File: src/rtl/piso_stream.sv
`timescale 1ns/1ps
// piso_stream: parallel word in, one serial bit per transfer out, valid/ready on both sides.
// Latency 1 cycle from acceptance to first bit; dout_ready=0 freezes all state and outputs.
// Build macro PISO_STREAM_PARITY_EN appends an even-parity bit as the final frame bit.
module piso_stream #(
    parameter int DATA_WIDTH = 16,
    parameter bit LSB_FIRST  = 1'b1
) (
    input  logic                  clk,
    input  logic                  resetn,
    input  logic [DATA_WIDTH-1:0] din,
    input  logic                  din_valid,
    output logic                  din_ready,
    output logic                  dout,
    output logic                  dout_valid,
    output logic                  dout_last,
    input  logic                  dout_ready
);

`ifdef PISO_STREAM_PARITY_EN
    localparam int FRAME_LEN = DATA_WIDTH + 1;
`else
    localparam int FRAME_LEN = DATA_WIDTH;
`endif
    localparam int CNT_W = $clog2(FRAME_LEN + 1);
    localparam logic [CNT_W-1:0] LAST_IDX = CNT_W'(FRAME_LEN - 1);

    typedef enum logic {
        IDLE  = 1'b0,
        SHIFT = 1'b1
    } state_e;

    state_e                 state_q, state_d;
    logic [FRAME_LEN-1:0]   shreg_q, shreg_d;
    logic [FRAME_LEN-1:0]   frame_load;
    logic [CNT_W-1:0]       cnt_q, cnt_d;
    logic                   cur_bit;
    logic                   is_last;
    logic                   xfer;
    logic                   accept;

    // The parity bit sits at the end of the shift direction so it leaves last.
`ifdef PISO_STREAM_PARITY_EN
    always_comb begin
        if (LSB_FIRST) begin
            frame_load = {^din, din};
        end else begin
            frame_load = {din, ^din};
        end
    end
`else
    assign frame_load = din;
`endif

    assign cur_bit    = LSB_FIRST ? shreg_q[0] : shreg_q[FRAME_LEN-1];
    assign dout_valid = (state_q == SHIFT);
    assign dout       = dout_valid & cur_bit;
    assign is_last    = dout_valid && (cnt_q == LAST_IDX);
    assign dout_last  = is_last;
    assign xfer       = dout_valid && dout_ready;
    // Gated by resetn so upstream never sees ready while the block is held in reset.
    assign din_ready  = resetn && ((state_q == IDLE) || (dout_ready && is_last));
    assign accept     = din_valid && din_ready;

    always_comb begin
        state_d = state_q;
        shreg_d = shreg_q;
        cnt_d   = cnt_q;
        case (state_q)
            IDLE: begin
                if (accept) begin
                    state_d = SHIFT;
                    shreg_d = frame_load;
                    cnt_d   = '0;
                end
            end
            SHIFT: begin
                if (xfer) begin
                    if (is_last) begin
                        if (accept) begin
                            shreg_d = frame_load;
                            cnt_d   = '0;
                        end else begin
                            state_d = IDLE;
                            shreg_d = '0;
                            cnt_d   = '0;
                        end
                    end else begin
                        shreg_d = LSB_FIRST ? (shreg_q >> 1) : (shreg_q << 1);
                        cnt_d   = cnt_q + CNT_W'(1);
                    end
                end
            end
            default: begin
                state_d = IDLE;
                shreg_d = '0;
                cnt_d   = '0;
            end
        endcase
    end

    always_ff @(posedge clk or negedge resetn) begin
        if (!resetn) begin
            state_q <= IDLE;
            shreg_q <= '0;
            cnt_q   <= '0;
        end else begin
            state_q <= state_d;
            shreg_q <= shreg_d;
            cnt_q   <= cnt_d;
        end
    end

endmodule

File: config.mk
export PLATFORM = ihp-sg13g2
export DESIGN_NAME = piso_stream
export DESIGN_NICKNAME = d
export VERILOG_FILES = /design/src/rtl/piso_stream.sv
export SDC_FILE = /design/constraint.sdc
export NUM_CORES = 1
export LEC_CHECK = 0
export BUFFER_PORTS_ARGS = -buffer_cell sg13g2_buf_4
export CORE_AREA = 22 22 85 88
export CTS_BUF_LIST = sg13g2_buf_2 sg13g2_buf_4 sg13g2_buf_8
export DETAILED_ROUTE_END_ITERATION = 12
export DIE_AREA = 0 0 107 110
export GPL_TIMING_DRIVEN = 0
export PLACE_DENSITY = 0.78
export SLEW_MARGIN = 25
export SYNTH_ARGS = -nofsm -noshare
export SYNTH_HDL_FRONTEND = slang
export SYNTH_SLANG_ARGS = --single-unit
File: constraint.sdc
create_clock -name clk -period 1.4 [get_ports clk]
set_input_delay 0.28 -clock clk [delete_from_list [all_inputs] [get_ports clk]]
set_output_delay 0.28 -clock clk [all_outputs]
set_load 0.005 [all_outputs]
==> impl_results.md, run 1 <==
- Reg2Reg Capture Point: shreg_q[11]
- Final net count: 181
- Largest net degree at the start of global routing: 9
- FF+latch count, synth: 22
- Most frequent CP cell: buf_1
- Total Routed Length: 3.81 mm
- Setup WS post-layout: 0.0853 ns
- Seq pwr share: 0.641
- Max-fanout violation count: 0
- Post-route DRC: 0
- Fin Clk Skew: 0.00589 ns
- Power share of the clock group: 0.107
- RePlAce Congestion: 0.482
- Cell breakdown of the critical path: nand4_1 > buf_2 > buf_1 > or4_1 > nand2_2 > buf_8 > buf_1 > a21o_1
- Num rows: 17
- Total power density per cell area: 779 nW/µm²
- Area after DPL: 2450 µm²
- Initial Utilization: 0.509
- Min cycle time layout: 1.31 ns
- Fill count: 216
- Worst R2R Start: cnt_q[0]
- Synth Flop Type: dfrbpq_1
- Post-synth top area cell: dfrbpq_1
- Fin crit share: 0.939
- Worst slew margin: 0.903
- Pre-CTS WS: -0.246 ns
- Unique masters post-synth: 20
- CTS tree: built
- Status: completed
- Drt via density: 5.60
- Reg clk slew, reported paths: 0.07 ns
- Vias: 901
- Internal power: 1.54 mW
- Die ar.: 11,800 µm²
- Sw frac: 0.222
- Final instance area: 2530 µm²
- Slowest CP cell: dfrbpq_2
- Tot Pwr: 1.97 mW
- Hold Startpoint: din[4]
- Hold endpoint: shreg_q[4]
- DRT iter0 DRCs: 48
- Fin. Hold Viols: 0
- CTS Buffer Depth: 2
- Syn Area/Cell: 17.0 µm²
- Synth warn: 1
- Vias in the first global route: 930
- Initial antenna violation count: 0
- PortBufs: 23
- Leakage: 109 nW
- Sw Pwr: 437 µW
- Syn Nets: 141
- Mapped cell area: 2060 µm²
- Die Span X: 107 µm
- Slew Viols, Final: 0
- Fmax: 0.761 GHz
- Slack of the worst reg-to-reg path: 0.09 ns
- WHS Path Cells: 2
- Critical Path AT: 1.40 ns
- Synth area leaders: dfrbpq_1 52%, a21o_1 9.9%, nand3_1 7.1%
- Antenna viol nets, final: 0
- TritonCTS buffer count: 5
- Core ar.: 4040 µm²
- P&R area growth vs syn: 23.2%
- Clk sinks: 22
- First-pass DRT Iterations: 4
- Register area share after synthesis: 0.524
- Multi-input logic area: 766 µm²
- Peak per-stage delay on the critical path: 0.22 ns
- Tap cells: 0
- Comb pwr share: 0.252
- GRT Total Usage: 0.0474
- Crit path launch type: flip-flop
- Die height: 110 µm
- R2R depth: 8
- H-tree Lvls: 2
- # Max-Cap Violations: 0
- WP data required: 1.49 ns
- Post-synth top area share: 0.524
- FF+latch area: 1080 µm²
- # diodes: 0
- DR WL/cell: 23.7 µm
- Gr ovfl total: 0
- Mapped Cells: 121
- First-pass GRT wire length: 5.81 mm
- CTS Root Cell: buf_2
- Final Setup Violations: 0
- Io pins: 24
- Worst skew pair latency: 0.20 ns
- Post-detail-place hpwl: 2.86 mm
- Slew @ Worst Pin: 0.244 ns
- HP Class: input port to flip-flop
- Worst Setup SP: cnt_q[0]
- Max IR drop VDD: 0.00448 V
- Share of layout cells above drive strength 1: 0.230
- Crit Path Max Fanout: 8
- Crit. End Element: flip-flop
- Setup Crit Path Kind: flip-flop to flip-flop
-- repair_timing --
item	CTS	global route
gates resized for setup	3	2
cloned	0	0
pin swaps	1	1
hold buffers	0	0
endpoints found under the setup margin	9	12
setup buffers	0	2
-- layer usage --
layer	routed length (µm)	share of wire	GRT usage
Metal4	54	0.014	0
Metal5	0	0	0
Metal2	2260	0.59	0.127
Metal3	1490	0.39	0.0694
-- stage by stage --
stage                     std cells  setup TNS [ns]  hold slack (ns)   util
after global placement          144               0            0.314  0.591
after CTS                       160        -0.00265            0.240  0.623
final                           161               0            0.254  0.627
after detailed placement        153           -2.76            0.328  0.608
after global routing            161         -0.0102            0.213  0.627
after floorplan                 121               0            0.293      -
-- critical path: cells and delay by family, from the launching register on --
family	cells	cell delay, ns
buf+inv	4	0.44
flops	1	0.22
simple gates	3	0.41
compound gates	1	0.14
-- final cells by class --
cell class | instances | share of cell area
multi-input combinational | 74 | 0.302
clock buffer | 5 | 0.0179
timing repair buffer | 33 | 0.165
buffer | 8 | 0.0473
sequential | 22 | 0.427
clock inverter | 2 | 0.00430
inverter | 17 | 0.0365
-- power groups by stage --
stage / clock [mW] / sequential [mW] / combinational [mW]
floorplan: 0 / 1.25 / 0.345
global placement: 0 / 1.27 / 0.459
detailed placement: 0 / 1.28 / 0.488
CTS: 0.224 / 1.27 / 0.496
global route: 0.247 / 1.28 / 0.547
finish: 0.212 / 1.26 / 0.496
-- kinds of logic (layout without fill, tap and decap cells) --
family          Yosys count  after routing  share of synthesized area
simple gates             38             38                      0.173
flops                    22             22                      0.524
xor+xnor                  3              3                     0.0212
mux                       1              1                    0.00883
buf+inv                  25             65                      0.103
compound gates           32             32                      0.169
-- layout by cell type (no fill, tap or decap) --
cell      count
nand2_2       1
nand3_1      16
nor3_1        2
buf_8         1
buf_4        25
a21o_1       16
buf_16        1
nand4_1       2
dfrbpq_1     20
o21ai_1      16
xnor2_1       3
inv_1        19
nand2b_1      2
and2_1        8
nand2_1       4
buf_2         7
or4_1         1
dfrbpq_2      2
buf_1        12
mux2_1        1
and3_1        1
nand3b_1      1
-- registers in the layout, summed over array words and instances (netlist names) --
name / cells
cnt_q: 5
shreg_q: 16
dout_valid: 1
-- worst max path at each step --
stage                        endpoint  slack, ns
after floorplan            shreg_q[8]       0.39
after global placement    shreg_q[15]       0.14
after detailed placement  shreg_q[11]      -0.25
after CTS                   din_ready     -0.003
after global routing        din_ready      -0.01
final                     shreg_q[11]       0.09
-- cell usage after synthesis, types with 2 or more instances --
cell,count
nor3_1,2
nand3_1,16
buf_1,5
dfrbpq_1,22
inv_1,17
nand2_1,4
xnor2_1,3
o21ai_1,16
and2_1,8
a21o_1,16
nand2b_1,2
nand4_1,2
Power figures use the tool's default switching activity.
==> run 2: changes to the inputs <==
--- a/config.mk
+++ b/config.mk
@@ -6,13 +6,14 @@
 export NUM_CORES = 1
 export LEC_CHECK = 0
 export BUFFER_PORTS_ARGS = -buffer_cell sg13g2_buf_4
-export CORE_AREA = 22 22 85 88
+export CORE_MARGIN = 22
+export CORE_UTILIZATION = 51
 export CTS_BUF_LIST = sg13g2_buf_2 sg13g2_buf_4 sg13g2_buf_8
 export DETAILED_ROUTE_END_ITERATION = 12
-export DIE_AREA = 0 0 107 110
 export GPL_TIMING_DRIVEN = 0
-export PLACE_DENSITY = 0.78
+export PLACE_DENSITY = 0.83
 export SLEW_MARGIN = 25
 export SYNTH_ARGS = -nofsm -noshare
 export SYNTH_HDL_FRONTEND = slang
 export SYNTH_SLANG_ARGS = --single-unit
+export TNS_END_PERCENT = 50
==> constraint.sdc (replaced) <==
create_clock -name clk -period 1.2 [get_ports clk]
set_input_delay 0.24 -clock clk [delete_from_list [all_inputs] [get_ports clk]]
set_output_delay 0.24 -clock clk [all_outputs]
set_load 0.005 [all_outputs]
==> impl_results.md, run 2 (synthesis gave the netlist of run 1 again) <==
- Setup TNS: -0.0154 ns (-0.0154 ns)
- RePlAce Congestion: 0.490 (+1.5%)
- Peak per-stage delay on the critical path: 0.20 ns (-0.02 ns)
- Antenna viol nets, final: 0 (unchanged)
- Leakage: 88.7 nW (-19%)
- Setup WS post-layout: -0.0154 ns (-0.101 ns)
- Tot Pwr: 2.40 mW (+22%)
- Total power density per cell area: 886 nW/µm² (+14%)
- Share of layout cells above drive strength 1: 0.247 (+0.0174)
- Cell family with the largest share of critical-path delay: simple AND/OR/NAND/NOR gates
- # Max-Cap Violations: 0 (unchanged)
- Reg clk slew, reported paths: 0.07 ns (about the same)
- End-of-flow core utilization: 0.707 (+0.0801)
- # diodes: 0 (unchanged)
- Final net count: 198 (+9.4%)
- Fin. Hold Viols: 0 (unchanged)
- TritonCTS buffer count: 5 (unchanged)
- Num rows: 16 (-1)
- PortBufs: 23 (unchanged)
- First-pass GRT wire length: 6.50 mm (+12%)
- WP data required: 0.96 ns (-0.53 ns)
- Drt via density: 5.78 (+3.2%)
- Metal3 WL: 1.74 mm (+16%)
- Top reg by flops: shreg_q
- Post-detail-place hpwl: 2.85 mm (-0.23%)
- Min cycle time layout: 1.22 ns
- Slew Viols, Final: 0 (unchanged)
- Most frequent cells in the layout: 26 x buf_1, 26 x buf_4, 19 x inv_1
- Vias in the first global route: 1,065 (+15%)
- Fmax: 0.823 GHz
- Worst slew margin: 0.906 (+0.00350)
- Unrepaired setup endpoints after global routing: true
- Die ar.: 11,600 µm² (-1.8%)
- Final Setup Violations: 1 (+1)
- GRT Total Usage: 0.0534 (+0.00593)
- CTS Root Cell: buf_2
- Crit. End Element: output port
- CTS tree: built
- Metal2 WL: 2.12 mm (-6.5%)
- Slowest CP cell: dfrbpq_2
- P&R area growth vs syn: 31.8%
- CTS Buffer Depth: 2 (unchanged)
- Crit path launch type: flip-flop
- First-pass DRT Iterations: 4 (unchanged)
- DR WL Metal4: 97 µm (+80%)
- Largest net degree at the start of global routing: 9 (unchanged)
- Status: finished with violations
- Initial antenna violation count: 0 (unchanged)
- Number of flip-flops in the largest register: 16 (unchanged)
- Initial Utilization: 0.536 (+0.0277)
- Total Routed Length: 3.95 mm (+3.7%)
- Clk sinks: 22 (unchanged)
- HP Class: input port to flip-flop
- Tap cells: 0 (unchanged)
- Io pins: 24 (unchanged)
- Crit Path Max Fanout: 4 (-4)
- Slew @ Worst Pin: 0.235 ns (-0.00878 ns)
- Fin Clk Skew: 0.00847 ns (+0.00258 ns)
- Gr ovfl total: 0 (unchanged)
- Core ar.: 3830 µm² (-5.2%)
- Fin crit share: 1.01
- Die height: 107 µm (-2.3%)
- Cell breakdown of the critical path: nand4_1 > buf_4 > nor3_2 > nand2b_1 > and2_1 > buf_8
- Worst skew pair latency: 0.21 ns (about the same)
- DRT iter0 DRCs: 40 (-17%)
- H-tree Lvls: 2 (unchanged)
- DR WL/cell: 22.2 µm (-6.2%)
- Post-route DRC: 0 (unchanged)
- Max-fanout violation count: 0 (unchanged)
- Critical Path AT: 0.98 ns (-0.42 ns)
- Buf+Inv Stages, Crit Path: 2 (-2)
- Fill count: 180 (-17%)
- Max IR drop VDD: 0.00832 V (+86%)
- Die Span X: 107 µm (+0.46%)
- Setup Crit Path Kind: flip-flop to output port
- Failing checks: setup timing
- Vias: 1,028 (+14%)
## run 2: cell count changes in the layout (fill, tap and decap cells not counted), sizes merged
cell | previous run | this run
buf | 46 | 63
## run 2: path summary, 6_finish.rpt
kind / start / endpoint / slack, ns / cells after the start
max in group asynchronous: resetn / shreg_q[14] / 0.56 / 3
hold / removal: din[8] / shreg_q[8] / 0.21 / 2
setup / recovery: cnt_q[3] / din_ready / -0.02 / 6
setup reg to reg: cnt_q[3] / shreg_q[13] / 0.05 / 9
hold reg to reg: cnt_q[4] / cnt_q[4] / 0.35 / 1
min in group asynchronous: resetn / cnt_q[4] / 0.47 / 3
## run 2: timing repair
item	4_1_cts	5_1_grt
cloned	0	0
pin swaps	1	3
hold buffers	0	0
setup buffers	6	11
gates resized for setup	10	6
setup endpoints to repair	17	10
## run 2: final cells by class
cell class | instances | area [µm²] | share of cell area
clock buffers | 5 | 45.4 | 0.0167
repair buffers | 50 | 581 | 0.214
flip-flops and latches | 22 | 1090 | 0.401
plain buffers | 8 | 120 | 0.0442
multi-input cells | 74 | 773 | 0.285
clock inverters | 2 | 10.9 | 0.00402
inverters | 17 | 92.5 | 0.0342
## run 2: stage by stage
stage	cells	hold slack [ns]	area (µm²)	setup slack (ns)
final	178	0.206	2710	-0.0154
after global routing	178	0.182	2710	-0.117
after CTS	167	0.202	2600	-0.0321
after detailed placement	154	0.311	2460	-0.351
after global placement	144	0.312	2390	-0.0209
after floorplan	121	0.293	2060	0.191
## run 2: per-layer routing
layer,GRT usage,part of all wire,vias to the layer above
Metal1,-,-,539
Metal2,0.135,0.54,464
Metal3,0.0848,0.44,25
Metal4,0,0.025,0
Metal5,0,0,-
## run 2: report_power, final
group	internal, mW	switching [mW]
combinational	0.398	0.286
clock	0.0885	0.165
sequential	1.38	0.0863
total	1.86	0.537
==> run 3: changes to the inputs <==
==> constraint.sdc (replaced) <==
create_clock -name clk -period 1 [get_ports clk]
set_input_delay 0.2 -clock clk [delete_from_list [all_inputs] [get_ports clk]]
set_output_delay 0.2 -clock clk [all_outputs]
set_load 0.005 [all_outputs]
==> impl_results.md, run 3 (synthesis gave the netlist of run 1 again) <==
- Commonest non-fill, non-tap cell in the layout: buf_4
- Fmax: 0.806 GHz
- Total Routed Length: 4.10 mm (+3.7%)
- Unrepaired setup endpoints after global routing: true
- Internal power: 2.27 mW (+22%)
- Die height: 107 µm (unchanged)
- Status: finished with violations
- Slew @ Worst Pin: 0.240 ns (+0.00503 ns)
- Final Setup Violations: 19 (+18)
- Tap cells: 0 (unchanged)
- Max IR drop VDD: 0.00861 V (+3.4%)
- DRT iter0 DRCs: 37 (-7.5%)
- Drt via density: 5.81 (+0.64%)
- End-of-flow core utilization: 0.720 (+0.0133)
- Critical Path AT: 1.04 ns (+0.06 ns)
- Cell breakdown of the critical path: nand4_1 > buf_4 > nor3_2 > nand2b_1 > buf_1 > and2_1 > buf_8
- Die ar.: 11,600 µm² (unchanged)
- Crit. End Element: output port
- # Max-Cap Violations: 0 (unchanged)
- Initial Utilization: 0.536 (unchanged)
- Vias: 1,023 (-0.49%)
- Max-fanout violation count: 0 (unchanged)
- Area after DPL: 2460 µm² (unchanged)
- P&R area growth vs syn: 34.2%
- HP Class: input port to flip-flop
- H-tree Lvls: 2 (unchanged)
- Die Span X: 107 µm (unchanged)
- Slew Viols, Final: 0 (unchanged)
- First-pass DRT Iterations: 4 (unchanged)
- Min cycle time layout: 1.24 ns
- Number of flip-flops in the largest register: 16 (unchanged)
- Clk sinks: 22 (unchanged)
- CTS Buffer Depth: 2 (unchanged)
- Power share of the clock group: 0.102 (-0.004)
- Core ar.: 3830 µm² (unchanged)
- Cell family with the largest share of critical-path delay: simple AND/OR/NAND/NOR gates
- Share of layout cells above drive strength 1: 0.273 (+0.0255)
- FF+latch area: 1090 µm² (unchanged)
- TritonCTS buffer count: 5 (unchanged)
- Gr ovfl total: 0 (unchanged)
- Io pins: 24 (unchanged)
- Crit Path Max Fanout: 3 (-1)
- Fin crit share: 1.24
- WP data required: 0.80 ns (-0.16 ns)
- CTS Root Cell: buf_2
- Crit path launch type: flip-flop
- RePlAce Congestion: 0.491 (+0.22%)
- Worst slew margin: 0.904 (-0.00201)
- Leakage: 89.3 nW (+0.68%)
- Num rows: 16 (unchanged)
- First-pass GRT wire length: 6.78 mm (+4.2%)
- Post-route DRC: 0 (unchanged)
- Top reg by flops: shreg_q
- Fin. Hold Viols: 0 (unchanged)
- Vias in the first global route: 1,089 (+2.3%)
- Peak per-stage delay on the critical path: 0.20 ns (about the same)
- Failing checks: setup timing
- Most frequent cells in the layout: 26 x buf_4, 20 x buf_1, 19 x inv_1
- Sw frac: 0.226 (+0.00207)
- Seq pwr share: 0.598 (-0.011)
- Post-detail-place hpwl: 2.90 mm (+1.8%)
- Final instance area: 2760 µm² (+1.9%)
- Largest net degree at the start of global routing: 9 (unchanged)
- GRT Total Usage: 0.0548 (+0.00140)
- Setup WS post-layout: -0.241 ns (-0.225 ns)
- Slowest CP cell: dfrbpq_2
- PortBufs: 23 (unchanged)
- Pre-CTS WS: -0.489 ns (-0.137 ns)
- Multi-input logic area: 773 µm² (unchanged)
- CTS tree: built
- Comb pwr share: 0.299 (+0.014)
- Setup Crit Path Kind: flip-flop to output port
- Initial antenna violation count: 0 (unchanged)
- Total power density per cell area: 1060 nW/µm² (+20%)
- # diodes: 0 (unchanged)
- Sw Pwr: 662 µW (+23%)
- Fill count: 173 (-3.9%)
- Antenna viol nets, final: 0 (unchanged)
- Final net count: 196 (-1.0%)
- Reg clk slew, reported paths: 0.07 ns (about the same)
- Buf+Inv Stages, Crit Path: 3 (+1)
- CTS Hold Buffers Added: 0 (unchanged)
- DR WL/cell: 23.3 µm (+4.9%)
- Worst skew pair latency: 0.20 ns (about the same)
- Fin Clk Skew: 0.00333 ns (-0.00514 ns)
## run 3: changes by cell type in the layout (fill, tap and decap cells not counted)
cell | previous run | this run
buf_8 | 3 | 7
buf_1 | 26 | 20
## run 3: final timing paths
| check | start | cells after the start | to | slack (ns) |
|---|---|---|---|---|
| worst max-delay path | cnt_q[2] | 7 | din_ready | -0.24 |
| worst min-delay path | din[7] | 2 | shreg_q[7] | 0.18 |
| worst max register to register | cnt_q[2] | 9 | shreg_q[2] | -0.14 |
| worst min register to register | cnt_q[4] | 1 | cnt_q[4] | 0.35 |
| max in group asynchronous | resetn | 3 | shreg_q[2] | 0.44 |
| min in group asynchronous | resetn | 3 | cnt_q[4] | 0.35 |
## run 3: area by class of cell
cell class,count,area share
clock inverters,2,0.00394
flip-flops and latches,22,0.394
plain buffers,7,0.0414
repair buffers,49,0.231
inverters,17,0.0335
clock buffers,5,0.0164
multi-input cells,74,0.280
## run 3: worst register-to-register path, stage delays in order (launching register included)
cell and delay, ns:
dfrbpq_2 0.20, nand4_1 0.12, buf_4 0.11, buf_1 0.08
o21ai_1 0.10, buf_4 0.13, buf_16 0.07, buf_8 0.07
o21ai_1 0.06, a21o_1 0.11
## run 3: power groups by stage
stage | clock network (mW) | registers [mW] | logic, mW
global placement | 0 | 1.77 | 0.639
CTS | 0.306 | 1.75 | 0.852
global route | 0.333 | 1.78 | 0.978
floorplan | 0 | 1.75 | 0.483
finish | 0.300 | 1.75 | 0.877
detailed placement | 0 | 1.79 | 0.684
## run 3: layer usage
metal | part of all wire | global-route usage | vias up | wire length (µm)
Metal5 | 0.00073 | 0 | - | 3
Metal2 | 0.56 | 0.144 | 454 | 2280
Metal4 | 0.027 | 0.00263 | 2 | 109
Metal3 | 0.41 | 0.0816 | 34 | 1700
Metal1 | - | - | 533 | -
## run 3: what timing repair did
item / 4_1_cts / 5_1_grt
setup buffers: 16 / 1
setup endpoints to repair: 21 / 20
pin swaps: 4 / 1
gates resized for setup: 22 / 3
gates cloned: 0 / 0
## run 3: through the flow
stage | hold slack (ns) | std cells | setup TNS, ns | power (mW)
global placement | 0.312 | 144 | -1.97 | 2.41
detailed placement | 0.320 | 154 | -7.82 | 2.47
floorplan | 0.293 | 121 | 0 | 2.23
CTS | 0.169 | 176 | -1.73 | 2.91
global route | 0.158 | 176 | -3.40 | 3.09
finish | 0.178 | 176 | -2.23 | 2.93
